[config.mk]
export PLATFORM = asap7
export DESIGN_NAME = log2_arbiter_flat
export DESIGN_NICKNAME = d
export VERILOG_FILES = /design/src/rtl/log2_arbiter_if.sv /design/src/rtl/log2_arbiter.sv /design/src/flat_wrapper.sv
export SDC_FILE = /design/constraint.sdc
export NUM_CORES = 1
export LEC_CHECK = 0
export ABC_CLOCK_PERIOD_IN_PS = 660
export BUFFER_PORTS_ARGS = -buffer_cell BUFx2_ASAP7_75t_R
export CAP_MARGIN = 20
export CORE_ASPECT_RATIO = 1.2
export CORE_MARGIN = 1
export CORE_UTILIZATION = 55
export CORNER = WC
export DETAILED_ROUTE_END_ITERATION = 12
export HOLD_SLACK_MARGIN = 10.0
export PLACE_DENSITY = 0.83
export SLEW_MARGIN = 20
export SYNTH_ARGS = -nofsm -noshare
export SYNTH_HDL_FRONTEND = slang
export SYNTH_SLANG_ARGS = --single-unit
[constraint.sdc]
# times in ps, capacitances in fF
create_clock -name clk -period 660 [get_ports clk]
set_input_delay 99 -clock clk [delete_from_list [all_inputs] [get_ports clk]]
set_output_delay 99 -clock clk [all_outputs]
set_load 2 [all_outputs]
[src/rtl/log2_arbiter_if.sv]
`default_nettype none
// ============================================================================
// Module   : log2_arbiter_if
// Brief    : Request/result bundle for the shared log2 datapath arbiter.
// Revision : 1.0  initial release
// ============================================================================
interface log2_arbiter_if #(
   parameter int NUM_REQ   = 4,
   parameter int FRAC_BITS = 4
);
   localparam int IDW = $clog2(NUM_REQ);

   logic [NUM_REQ-1:0]    req_valid_i;
   logic [NUM_REQ*32-1:0] req_data_i;
   logic [NUM_REQ-1:0]    req_ready_o;
   logic                  res_valid_o;
   logic                  res_ready_i;
   logic [4+FRAC_BITS:0]  res_log_o;
   logic [IDW-1:0]        res_id_o;
   logic                  res_zero_o;

   modport master (
      output req_valid_i, req_data_i, res_ready_i,
      input  req_ready_o, res_valid_o, res_log_o, res_id_o, res_zero_o
   );

   modport slave (
      input  req_valid_i, req_data_i, res_ready_i,
      output req_ready_o, res_valid_o, res_log_o, res_id_o, res_zero_o
   );
endinterface
`default_nettype wire

[src/rtl/log2_arbiter.sv]
`default_nettype none
// ============================================================================
// Module   : log2_arbiter
// Brief    : Round-robin arbiter feeding a two-stage fixed-point log2 pipe.
// Revision : 1.0  initial release
// ============================================================================
module log2_arbiter #(
   parameter int NUM_REQ   = 4,
   parameter int FRAC_BITS = 4
) (
   input  wire logic     clk,
   input  wire logic     rst_n,
   log2_arbiter_if.slave bus
);
   localparam int             IDW    = $clog2(NUM_REQ);
   localparam logic [IDW-1:0] c_last = IDW'(NUM_REQ - 1);

   logic [IDW-1:0]     r_ptr;
   logic               r_s1_valid;
   logic [31:0]        r_s1_data;
   logic [IDW-1:0]     r_s1_id;
   logic               r_res_valid;
   logic [4+FRAC_BITS:0] r_res_log;
   logic [IDW-1:0]     r_res_id;
   logic               r_res_zero;

   logic [31:0]        w_req_data [NUM_REQ];
   logic [IDW-1:0]     w_idx;
   logic [IDW-1:0]     w_gnt_id;
   logic               w_any;
   logic [31:0]        w_gnt_data;
   logic               w_s1_adv;
   logic               w_s2_adv;
   logic               w_accept;
   logic [NUM_REQ-1:0] w_ready;
   logic [4:0]         w_msb;
   logic [FRAC_BITS-1:0] w_frac;
   logic               w_zero;

   generate
      for (genvar g = 0; g < NUM_REQ; g++) begin : g_unpack
         assign w_req_data[g] = bus.req_data_i[32*g +: 32];
      end
   endgenerate

   // Scan starts at the pointer and wraps, so the first hit is the round-robin winner.
   always_comb begin
      w_any    = 1'b0;
      w_gnt_id = '0;
      w_idx    = '0;
      for (int i = 0; i < NUM_REQ; i++) begin
         w_idx = IDW'((int'(r_ptr) + i) % NUM_REQ);
         if (!w_any && bus.req_valid_i[w_idx]) begin
            w_any    = 1'b1;
            w_gnt_id = w_idx;
         end
      end
   end

   assign w_gnt_data = w_req_data[w_gnt_id];
   assign w_s2_adv   = !r_res_valid || bus.res_ready_i;
   assign w_s1_adv   = !r_s1_valid || w_s2_adv;
   assign w_accept   = rst_n && w_any && w_s1_adv;

   always_comb begin
      w_ready = '0;
      for (int k = 0; k < NUM_REQ; k++) begin
         w_ready[k] = w_accept && (w_gnt_id == IDW'(k));
      end
   end

   // Leading-one position gives the integer part; bits just below it are the fraction.
   always_comb begin
      w_msb = '0;
      for (int b = 0; b < 32; b++) begin
         if (r_s1_data[b]) w_msb = 5'(b);
      end
      w_zero = (r_s1_data == 32'd0);
      w_frac = FRAC_BITS'((r_s1_data << (5'd31 - w_msb)) >> (31 - FRAC_BITS));
   end

   always_ff @(posedge clk) begin
      if (!rst_n) begin
         r_ptr       <= '0;
         r_s1_valid  <= 1'b0;
         r_s1_data   <= '0;
         r_s1_id     <= '0;
         r_res_valid <= 1'b0;
         r_res_log   <= '0;
         r_res_id    <= '0;
         r_res_zero  <= 1'b0;
      end else begin
         if (w_accept) begin
            r_ptr <= (w_gnt_id == c_last) ? '0 : w_gnt_id + IDW'(1);
         end
         if (w_s1_adv) begin
            r_s1_valid <= w_accept;
            r_s1_data  <= w_gnt_data;
            r_s1_id    <= w_gnt_id;
         end
         if (w_s2_adv) begin
            r_res_valid <= r_s1_valid;
            r_res_log   <= {w_msb, w_frac};
            r_res_id    <= r_s1_id;
            r_res_zero  <= w_zero;
         end
      end
   end

   assign bus.req_ready_o = w_ready;
   assign bus.res_valid_o = r_res_valid;
   assign bus.res_log_o   = r_res_log;
   assign bus.res_id_o    = r_res_id;
   assign bus.res_zero_o  = r_res_zero;

   a_grant_onehot: assert property (@(posedge clk) disable iff (!rst_n)
      $onehot0(bus.req_ready_o));
   a_grant_valid: assert property (@(posedge clk) disable iff (!rst_n)
      (bus.req_ready_o & ~bus.req_valid_i) == '0);
endmodule
`default_nettype wire

[src/flat_wrapper.sv]
// flat-port wrapper written by rule: the top's interface ports become plain ports
module log2_arbiter_flat 
#(
   parameter int NUM_REQ   = 4,
   parameter int FRAC_BITS = 4
)
  (clk, rst_n, bus_req_valid_i, bus_req_data_i, bus_res_ready_i, bus_req_ready_o, bus_res_valid_o, bus_res_log_o, bus_res_id_o, bus_res_zero_o);
  log2_arbiter_if #(.NUM_REQ(NUM_REQ), .FRAC_BITS(FRAC_BITS)) bus_i ();
  input  wire logic clk;
  input  wire logic rst_n;
  input wire logic [$bits(bus_i.req_valid_i)-1:0] bus_req_valid_i;
  input wire logic [$bits(bus_i.req_data_i)-1:0] bus_req_data_i;
  input wire logic [$bits(bus_i.res_ready_i)-1:0] bus_res_ready_i;
  output wire logic [$bits(bus_i.req_ready_o)-1:0] bus_req_ready_o;
  output wire logic [$bits(bus_i.res_valid_o)-1:0] bus_res_valid_o;
  output wire logic [$bits(bus_i.res_log_o)-1:0] bus_res_log_o;
  output wire logic [$bits(bus_i.res_id_o)-1:0] bus_res_id_o;
  output wire logic [$bits(bus_i.res_zero_o)-1:0] bus_res_zero_o;
  assign bus_i.req_valid_i = bus_req_valid_i;
  assign bus_i.req_data_i = bus_req_data_i;
  assign bus_i.res_ready_i = bus_res_ready_i;
  assign bus_req_ready_o = bus_i.req_ready_o;
  assign bus_res_valid_o = bus_i.res_valid_o;
  assign bus_res_log_o = bus_i.res_log_o;
  assign bus_res_id_o = bus_i.res_id_o;
  assign bus_res_zero_o = bus_i.res_zero_o;
  log2_arbiter #(.NUM_REQ(NUM_REQ), .FRAC_BITS(FRAC_BITS)) u_core (.clk(clk), .rst_n(rst_n), .bus(bus_i));
endmodule
==> results of run 1 <==
==> worst reg2reg max path: cells and delay by family, from the launching register on <==
family,cells,stage delay (ps)
compound gates,6,254
buf+inv,1,64
flops,1,118
simple gates,4,170
==> layout make-up <==
| cell class | count | area share |
|---|---|---|
| multi-input combinational | 515 | 0.606 |
| timing repair buffer | 174 | 0.154 |
| tap | 92 | 0.0321 |
| clock buffer | 7 | 0.0122 |
| inverter | 39 | 0.0204 |
| sequential | 50 | 0.174 |
| clock inverter | 1 | 0.000872 |
==> synth_stat cells, types with 14 or more instances <==
| cell type | number |
|---|---|
| NAND2x1 | 26 |
| AO21x1 | 76 |
| OA211x2 | 65 |
| BUFx2 | 53 |
| AND3x1 | 16 |
| OR3x1 | 46 |
| INVx1 | 39 |
| DFFHQNx1 | 50 |
| OA21x2 | 44 |
| NOR2x1 | 40 |
| AND4x1 | 14 |
| AND2x2 | 127 |
==> state kept, by name (all words and copies together) (netlist names) <==
register	count
u_core.bus.res_id_o	2
u_core.bus.res_log_o	9
u_core.bus.res_valid_o	1
u_core.bus.res_zero_o	1
u_core.r_ptr	2
u_core.r_s1_data	32
u_core.r_s1_id	2
u_core.r_s1_valid	1
==> metrics by stage <==
| step | power, mW | util | hold WS [ps] | instances |
|---|---|---|---|---|
| 5_1_grt | 0.503 | 0.646 | 63.5 | 878 |
| 4_1_cts | 0.483 | 0.646 | 64.4 | 878 |
| 2_1_floorplan | 0.406 | - | 74.7 | 670 |
| 3_5_place_dp | 0.438 | 0.637 | 78.9 | 870 |
| 3_3_place_gp | 0.433 | 0.637 | 77.3 | 870 |
| 6_report | 0.486 | 0.646 | 64.6 | 878 |
==> power breakdown <==
part | internal (mW) | switching, mW
clock network | 0.0243 | 0.0232
logic | 0.176 | 0.147
registers | 0.0950 | 0.0202
==> cell usage in the layout (no fill, tap or decap), types with 2 or more instances in the layout <==
master	Yosys	routed
DFFHQNx1	50	50
OR4x1	5	5
BUFx6f	2	2
AOI211x1	4	4
BUFx2	53	171
AO221x2	4	4
OR2x2	4	4
AND4x1	14	14
NOR2x1	40	40
OA31x2	2	2
BUFx3	9	2
AO221x1	3	3
AO21x1	76	74
OA21x2	44	44
AO21x2	1	3
OA211x2	65	65
NAND2x1	26	26
OR3x1	46	46
AO32x1	4	4
AND2x2	127	127
BUFx4	0	5
INVx1	39	39
AOI21x1	9	9
AND2x4	2	2
AND3x1	16	16
AO22x1	2	2
OAI21x1	12	12
==> routing by layer <==
layer	routed length, um	vias to the layer above	GRT usage
M7	0	-	0
M6	0	0	0
M5	108	0	0.0449
M4	198	109	0.0454
M3	812	456	0.225
M2	543	3241	0.228
M1	-	2572	-
==> worst min-delay path by stage <==
stage,from,end,slack (ps),depth (start not counted)
after floorplan,u_core.r_s1_valid,u_core.bus.res_valid_o,75,1
after global placement,u_core.r_s1_valid,u_core.bus.res_valid_o,77,1
after detailed placement,u_core.r_s1_valid,u_core.bus.res_valid_o,79,1
after CTS,rst_n,u_core.bus.res_zero_o,64,2
after global routing,rst_n,u_core.bus.res_zero_o,64,2
final,rst_n,u_core.bus.res_zero_o,65,2
==> cells by family (layout without fill, tap and decap cells) <==
logic type | Yosys count | in the layout | synth area share
buffers and inverters | 105 | 221 | 0.0973
AND/OR/NAND/NOR | 283 | 283 | 0.350
AO/OA/AOI/OAI | 231 | 231 | 0.349
XOR/XNOR | 1 | 1 | 0.00222
flip-flops | 50 | 50 | 0.202
==> impl_metrics.tcl, run 1 <==
set metrics [dict create \
    status "complete, no violations" \
    clock_latency_ps 86 \
    grt-ovfl-total 0 \
    synth_top_area_frac 0.202 \
    worst-path-stages 11 \
    r2r_cells 11 \
    dp_hpwl_mm 1.35 \
    synth_ff_type "DFFHQNx1" \
    hold_path_class "in -> reg" \
    p_per_area_nw_per_um2 5810 \
    drt_iter0_markers 152 \
    seq_area_frac_synth 0.202 \
    slew_headroom 0.392 \
    dr.pass1.iters 4 \
    cts_tree "built" \
    cts_buffer_depth 2 \
    numCtsBuffers 5 \
    ioPinCount 152 \
    final_max_slew_viol_count 0 \
    fin_skew_ps 5.58 \
    hold_viol 0 \
    nFillCells 706 \
    p_leak_nw 979 \
    peakVddDrop_uv 2550 \
    fmax_mhz 1590 \
    setup_viol 0 \
    crit_end "u_core.bus.res_log_o[2]" \
    cap_violations 0 \
    period_share 0.952 \
    period_minus_slack_ps 628 \
    place_ws_ps 42.3 \
    detail-route-antenna-nets 0 \
    grt.total_usage 0.111 \
    rr_endpoint "u_core.bus.res_log_o[2]" \
    path_buf_inv 1 \
    critPathRequiredTime_ps 722 \
    wirelength_mm 1.66 \
    async_flop_share 0 \
    worst-path-max-fanout 16 \
    synthTopCellsByArea "DFFHQNx1, AND2x2, OA211x2, AO21x1, OA21x2" \
    post_drt_wl_per_cell_um 1.89 \
    layout-drive-gt1-share 0.560 \
    worst_setup_path_end_kind "flip-flop" \
    initial_utilization 0.558 \
    tightestPinTransition_ps 194 \
    path_class "reg -> reg" \
    critPathMaxStageDelay_ps 118 \
    cp_common_cell "OAI21x1" \
    reg2reg_slack_ps 32 \
    path_cells "OA211x2 > OAI21x1 > AND3x1 > OA21x2 > OAI21x1 > BUFx2 > AO21x1 > OR3x1 > AND4x1 > OR4x1 > AOI221x1" \
    synth_fp_nets 805 \
    htree_num_levels 2 \
    synth.distinct_cells 37 \
    dieWidth_um 12.5 \
    drc 0 \
    cts_resized 0 \
    critical_path_arrival_ps 691 \
    clk_pin_slew_ps 43 \
    cts_setup_buffers 0 \
    final_area_sq_um 83.6 \
    critPathSlowestCell "DFFHQNx1" \
    crit_start "u_core.r_s1_data[5]" \
    coreArea_sq_um 129 \
    synthToLayoutAreaGrowth_pct 15.7 \
    grt_pass1_vias 6118 \
    num_antenna_cells 0 \
    grt_max_degree 58 \
    cts_root_buffer "BUFx4" \
    die_area_sq_um 181 \
    r2r_start "u_core.r_s1_data[5]" \
    rsz0062_at_grt "no" \
    port_buffers 151 \
    yosysTopAreaCell "DFFHQNx1" \
    gp_congestion 0.621 \
    vias_per_cell 7.26 \
    tns_ps 0 \
    synth.cell_area_sq_um 72.2 \
    start_kind "flip-flop" \
    die_y_um 14.6 \
    crit_family "compound AO/OA/AOI/OAI gates" \
    clock_sinks 50 \
    placed_cell_area_sq_um 82.5 \
    multiInputGateArea_sq_um 50.7 \
    yosys_warnings 1 \
    vias 6378 \
    setup_ws_ps 31.8 \
    avgSynthCellArea_sq_um 0.108 \
    yosys_register_bits 50 \
    grt_pass1_wl_mm 2.68 \
    cts_hold_buffers 0 \
    rows 46 \
    fin_nets 920 \
    seq_area_sq_um 14.6 \
    synth_cells 670 \
]
Power figures use the tool's default switching activity.
==> run 2: changes to the inputs <==
--- a/config.mk
+++ b/config.mk
@@ -5,7 +5,7 @@
 export SDC_FILE = /design/constraint.sdc
 export NUM_CORES = 1
 export LEC_CHECK = 0
-export ABC_CLOCK_PERIOD_IN_PS = 660
+export ABC_CLOCK_PERIOD_IN_PS = 680
 export BUFFER_PORTS_ARGS = -buffer_cell BUFx2_ASAP7_75t_R
 export CAP_MARGIN = 20
 export CORE_ASPECT_RATIO = 1.2
==> constraint.sdc (replaced) <==
# times in ps, capacitances in fF
create_clock -name clk -period 680 [get_ports clk]
set_input_delay 102 -clock clk [delete_from_list [all_inputs] [get_ports clk]]
set_output_delay 102 -clock clk [all_outputs]
set_load 2 [all_outputs]
==> run 2 against run 1 <==
Net effect: critical endpoint is now bus_req_ready_o[1]; sequential share of layout area increased by 0.15 points; core utilization decreased by 0.54 points; setup slack got worse by 7.5 ps; critical path depth decreased by 4; hold slack improved by 1.7 ps; non-clock buffer count decreased by 9; global-route usage about the same; sequential power about the same; combinational power decreased by 4%; cell area decreased by 0.84%; routed wire length increased by 0.18%; clock skew increased by 0.34 ps.
==> impl_metrics.tcl, run 2 (synthesis gave the netlist of run 1 again) <==
set metrics [dict create \
    m4_usage 0.0416 \
    grt-ovfl-total 0 \
    hold_start "rst_n" \
    tns_ps 0 \
    clock_sinks 50 \
    worstHoldPathCells 2 \
    start_kind "flip-flop" \
    crit_start "u_core.r_ptr[1]" \
    cts_buffer_depth 2 \
    dp_hpwl_mm 1.35 \
    critical_path_arrival_ps 554 \
    clock_latency_ps 86 \
    period_share 0.964 \
    crit_family "buffers and inverters" \
    path_class "reg -> out" \
    post_drt_wl_per_cell_um 1.92 \
    drt_iter0_markers 163 \
    vias_per_cell 7.21 \
    drc 0 \
    path_cells "INVx1 > AO21x1 > AO32x1 > AOI21x1 > BUFx3 > AND3x1 > BUFx2" \
    final_max_slew_viol_count 0 \
    stdcell_count 869 \
    worst_setup_path_end_kind "output pin" \
    peakVddDrop_uv 2670 \
    critPathSlowestCell "BUFx3" \
    cts_hold_buffers 0 \
    nFillCells 731 \
    vias 6263 \
    multiInputGateArea_sq_um 50.7 \
    grt_pass1_wl_mm 2.68 \
    rows 46 \
    synthToLayoutAreaGrowth_pct 14.7 \
    tightestPinTransition_ps 225 \
    fin_skew_ps 5.92 \
    cts_tree "built" \
    busiest_layer "M3" \
    grt_pass1_vias 5986 \
    p_per_area_nw_per_um2 5660 \
    wirelength_mm 1.67 \
    place_inst 861 \
    cts_setup_buffers 0 \
    rr_endpoint "u_core.bus.res_log_o[3]" \
    place_ws_ps 54.6 \
    grt_max_degree 70 \
    hold_path_class "in -> reg" \
    regMostFlops "u_core.r_s1_data" \
    clk_pin_slew_ps 42 \
    gp_congestion 0.627 \
    worst-path-max-fanout 68 \
    hold_viol 0 \
    r2r_cells 11 \
    layout-drive-gt1-share 0.555 \
    coreArea_sq_um 129 \
    period_minus_slack_ps 656 \
    num_antenna_cells 0 \
    critPathRequiredTime_ps 578 \
    largest_reg_flops 32 \
    ioPinCount 152 \
    r2r_start "u_core.r_s1_data[3]" \
    critPathMaxStageDelay_ps 109 \
    cap_violations 0 \
    initial_utilization 0.558 \
    whs_endpoint "u_core.bus.res_zero_o" \
    path_buf_inv 3 \
    whs_ps 66.3 \
    slew_headroom 0.296 \
    cts_root_buffer "BUFx4" \
    layout_commonest_cell "BUFx2" \
    dieWidth_um 12.5 \
    dr.pass1.iters 4 \
    setup_viol 0 \
    port_buffers 151 \
    final_cell_mix "BUFx2, AND2x2, AO21x1, OA211x2, DFFHQNx1" \
    seq_area_sq_um 14.6 \
    reg2reg_slack_ps 47 \
    m3_usage 0.230 \
    rsz0062_at_grt "no" \
    htree_num_levels 2 \
    detail-route-antenna-nets 0 \
    p_leak_nw 968 \
    numCtsBuffers 5 \
    status "complete, no violations" \
    setup_ws_ps 24.3 \
    fin_nets 911 \
    use_m2 0.228 \
    die_area_sq_um 181 \
    fmax_mhz 1530 \
    cts_resized 0 \
    die_y_um 14.6 \
    grt.total_usage 0.111 \
]
==> run 2: metrics by stage <==
stage          total power, mW  area (sq um)   util
2_1_floorplan            0.395          72.2      -
6_report                 0.469          82.9  0.640
5_1_grt                  0.486          82.9  0.640
3_5_place_dp             0.424          81.8  0.632
3_3_place_gp             0.419          81.8  0.632
4_1_cts                  0.467          82.9  0.640
==> run 2: worst reg2reg max path, stage delays in order (launching register included) <==
cell,delay (ps)
DFFHQNx1,116
AND2x4,47
OA211x2,47
OA211x2,49
OA211x2,50
OAI21x1,23
AO21x2,53
NAND2x2,47
OA211x2,80
AO21x1,34
OA211x2,49
AOI21x1,19
==> run 2: worst max-delay path by stage <==
stage,end,slack [ps],depth (start not counted)
finish,bus_req_ready_o[1],24,7
global route,bus_req_ready_o[3],1,7
CTS,bus_req_ready_o[1],19,7
detailed placement,u_core.bus.res_log_o[3],55,11
global placement,u_core.bus.res_log_o[3],63,11
floorplan,u_core.bus.res_log_o[3],90,12
==> run 2: final cells by class <==
type	instances	area share
inverters	39	0.0206
clock buffers	7	0.0123
well taps	92	0.0324
repair buffers	165	0.147
multi-input cells	515	0.611
clock inverters	1	0.000880
flip-flops and latches	50	0.176
==> run 2: power breakdown <==
| group | switching (mW) | internal, mW |
|---|---|---|
| clock | 0.0221 | 0.0236 |
| combinational | 0.139 | 0.169 |
| sequential | 0.0222 | 0.0922 |
==> run 2: layer usage <==
layer  wire (um)  share of wire  vias up
M4           184           0.11       91
M7             0              0        -
M3           829           0.50      416
M6             0              0        0
M2           554           0.33     3202
M1             -              -     2554
M5            98          0.059        0
==> run 3: changes to the inputs <==
--- a/config.mk
+++ b/config.mk
@@ -5,16 +5,17 @@
 export SDC_FILE = /design/constraint.sdc
 export NUM_CORES = 1
 export LEC_CHECK = 0
-export ABC_CLOCK_PERIOD_IN_PS = 680
 export BUFFER_PORTS_ARGS = -buffer_cell BUFx2_ASAP7_75t_R
 export CAP_MARGIN = 20
+export CELL_PAD_IN_SITES_DETAIL_PLACEMENT = 1
+export CELL_PAD_IN_SITES_GLOBAL_PLACEMENT = 2
 export CORE_ASPECT_RATIO = 1.2
 export CORE_MARGIN = 1
-export CORE_UTILIZATION = 55
+export CORE_UTILIZATION = 32
 export CORNER = WC
 export DETAILED_ROUTE_END_ITERATION = 12
 export HOLD_SLACK_MARGIN = 10.0
-export PLACE_DENSITY = 0.83
+export PLACE_DENSITY_LB_ADDON = 0.1
 export SLEW_MARGIN = 20
 export SYNTH_ARGS = -nofsm -noshare
 export SYNTH_HDL_FRONTEND = slang
==> run 3 against run 2 <==
Net effect: non-clock buffer count is 10 higher; critical path depth is 4 higher; die area is 60% higher; sequential share of layout area is 0.31 points lower; hold slack worse by 5.4 ps; global-route usage is 2.7 points lower; clock skew is 0.52 ps higher; sequential power hardly changed; combinational power is 3% higher; clock power is 9.0% lower.
==> impl_metrics.tcl, run 3 (synthesis gave the netlist of run 1 again) <==
set metrics [dict create \
    hold_path_class "in -> reg" \
    num_antenna_cells 0 \
    gp_congestion 0.596 \
    period_share 0.948 \
    cts_setup_buffers 0 \
    final_max_slew_viol_count 0 \
    drc 0 \
    synthToLayoutAreaGrowth_pct 16.8 \
    setup_ws_ps 35.3 \
    drt_iter0_markers 195 \
    path_cells "AND2x4 > OA211x2 > OA211x2 > OA211x2 > OAI21x1 > AO21x2 > NAND2x2 > OA211x2 > AO21x1 > OA211x2 > AOI21x1" \
    status "complete, no violations" \
    vias 6229 \
    utilization 0.381 \
    layout_commonest_cell "BUFx2" \
    cts_hold_buffers 0 \
    cp_common_cell "OA211x2" \
    critPathSlowestCell "DFFHQNx1" \
    placed_cell_area_sq_um 83.5 \
    whs_ps 60.9 \
    tns_ps 0 \
    layout-drive-gt1-share 0.560 \
    die_area_sq_um 290 \
    rows 60 \
    cap_violations 0 \
    path_class "reg -> reg" \
    rsz0062_at_grt "no" \
    p_leak_nw 978 \
    r2r_cells 11 \
    numCtsBuffers 5 \
    regMostFlops "u_core.r_s1_data" \
    highest_layer "M7" \
    detail-route-antenna-nets 0 \
    dieWidth_um 15.7 \
    grt-ovfl-total 0 \
    wl_m3_um 924 \
    largest_reg_flops 32 \
    fmax_mhz 1550 \
    slew_headroom 0.349 \
    clock_sinks 50 \
    coreArea_sq_um 221 \
    grt.total_usage 0.0838 \
    htree_num_levels 2 \
    start_kind "flip-flop" \
    final_cell_mix "BUFx2, AND2x2, AO21x1, OA211x2, DFFHQNx1" \
    dp_hpwl_mm 1.66 \
    hold_viol 0 \
    whs_endpoint "u_core.r_s1_valid" \
    grt_pass1_vias 6272 \
    cts_root_buffer "BUFx4" \
    stdcell_count 907 \
    dr.pass1.iters 4 \
    critical_path_arrival_ps 712 \
    initial_utilization 0.326 \
    grt_max_degree 58 \
    critPathMaxStageDelay_ps 117 \
    post_drt_wl_per_cell_um 2.23 \
    rr_endpoint "u_core.bus.res_log_o[3]" \
    worst_setup_path_end_kind "flip-flop" \
    fin_nets 921 \
    wirelength_mm 2.02 \
    cts_resized 0 \
    clk_pin_slew_ps 50 \
    place_inst 899 \
    p_per_area_nw_per_um2 5590 \
    tightestPinTransition_ps 208 \
    grt_pass1_wl_mm 3.16 \
    power_mw 0.472 \
    place_ws_ps 43.1 \
    r2r_start "u_core.r_s1_data[3]" \
    cts_tree "built" \
    die_y_um 18.5 \
    setup_viol 0 \
    final_area_sq_um 84.4 \
    hold_start "rst_n" \
    reg2reg_slack_ps 35 \
    critPathRequiredTime_ps 748 \
    port_buffers 151 \
    cts_buffer_depth 2 \
    fin_skew_ps 6.43 \
    period_minus_slack_ps 645 \
    wl_m2_um 828 \
    vias_per_cell 6.87 \
    worstHoldPathCells 2 \
    peakVddDrop_uv 1350 \
    clock_latency_ps 89 \
    ioPinCount 152 \
    route.m4.wl_um 181 \
    worst-path-max-fanout 18 \
]
-- run 3: layout make-up --
type / count / area [sq um]
clock inverters: 2 / 0.190
flip-flops and latches: 50 / 14.6
clock buffers: 6 / 0.714
multi-input cells: 515 / 50.7
well taps: 120 / 3.50
inverters: 39 / 1.71
fillers: 1506 / 137
repair buffers: 175 / 13.0
-- run 3: worst max-delay path by stage --
stage | startpoint | to
2_1_floorplan | u_core.r_s1_data[3] | u_core.bus.res_log_o[3]
3_3_place_gp | u_core.r_s1_data[3] | u_core.bus.res_log_o[3]
3_5_place_dp | u_core.r_s1_data[3] | u_core.bus.res_log_o[3]
4_1_cts | u_core.r_ptr[1] | bus_req_ready_o[0]
5_1_grt | u_core.r_ptr[1] | bus_req_ready_o[2]
6_report | u_core.r_s1_data[3] | u_core.bus.res_log_o[3]
-- run 3: power by group --
group | switching, mW | internal (mW)
Clock | 0.0248 | 0.0167
Sequential | 0.0203 | 0.0921
Combinational | 0.145 | 0.172
Total | 0.190 | 0.281
-- run 3: worst max-delay path, delay by kind of cell (launching register included) --
kind	cells	cell delay, ps
AO/OA/AOI/OAI	9	408
flip-flops	1	117
AND/OR/NAND/NOR	2	94
-- run 3: per-layer routing --
metal	GRT usage	up-vias
M3	0.162	276
M7	0	-
M6	0	2
M5	0.0252	2
M2	0.185	3300
M4	0.0381	75
M1	-	2574
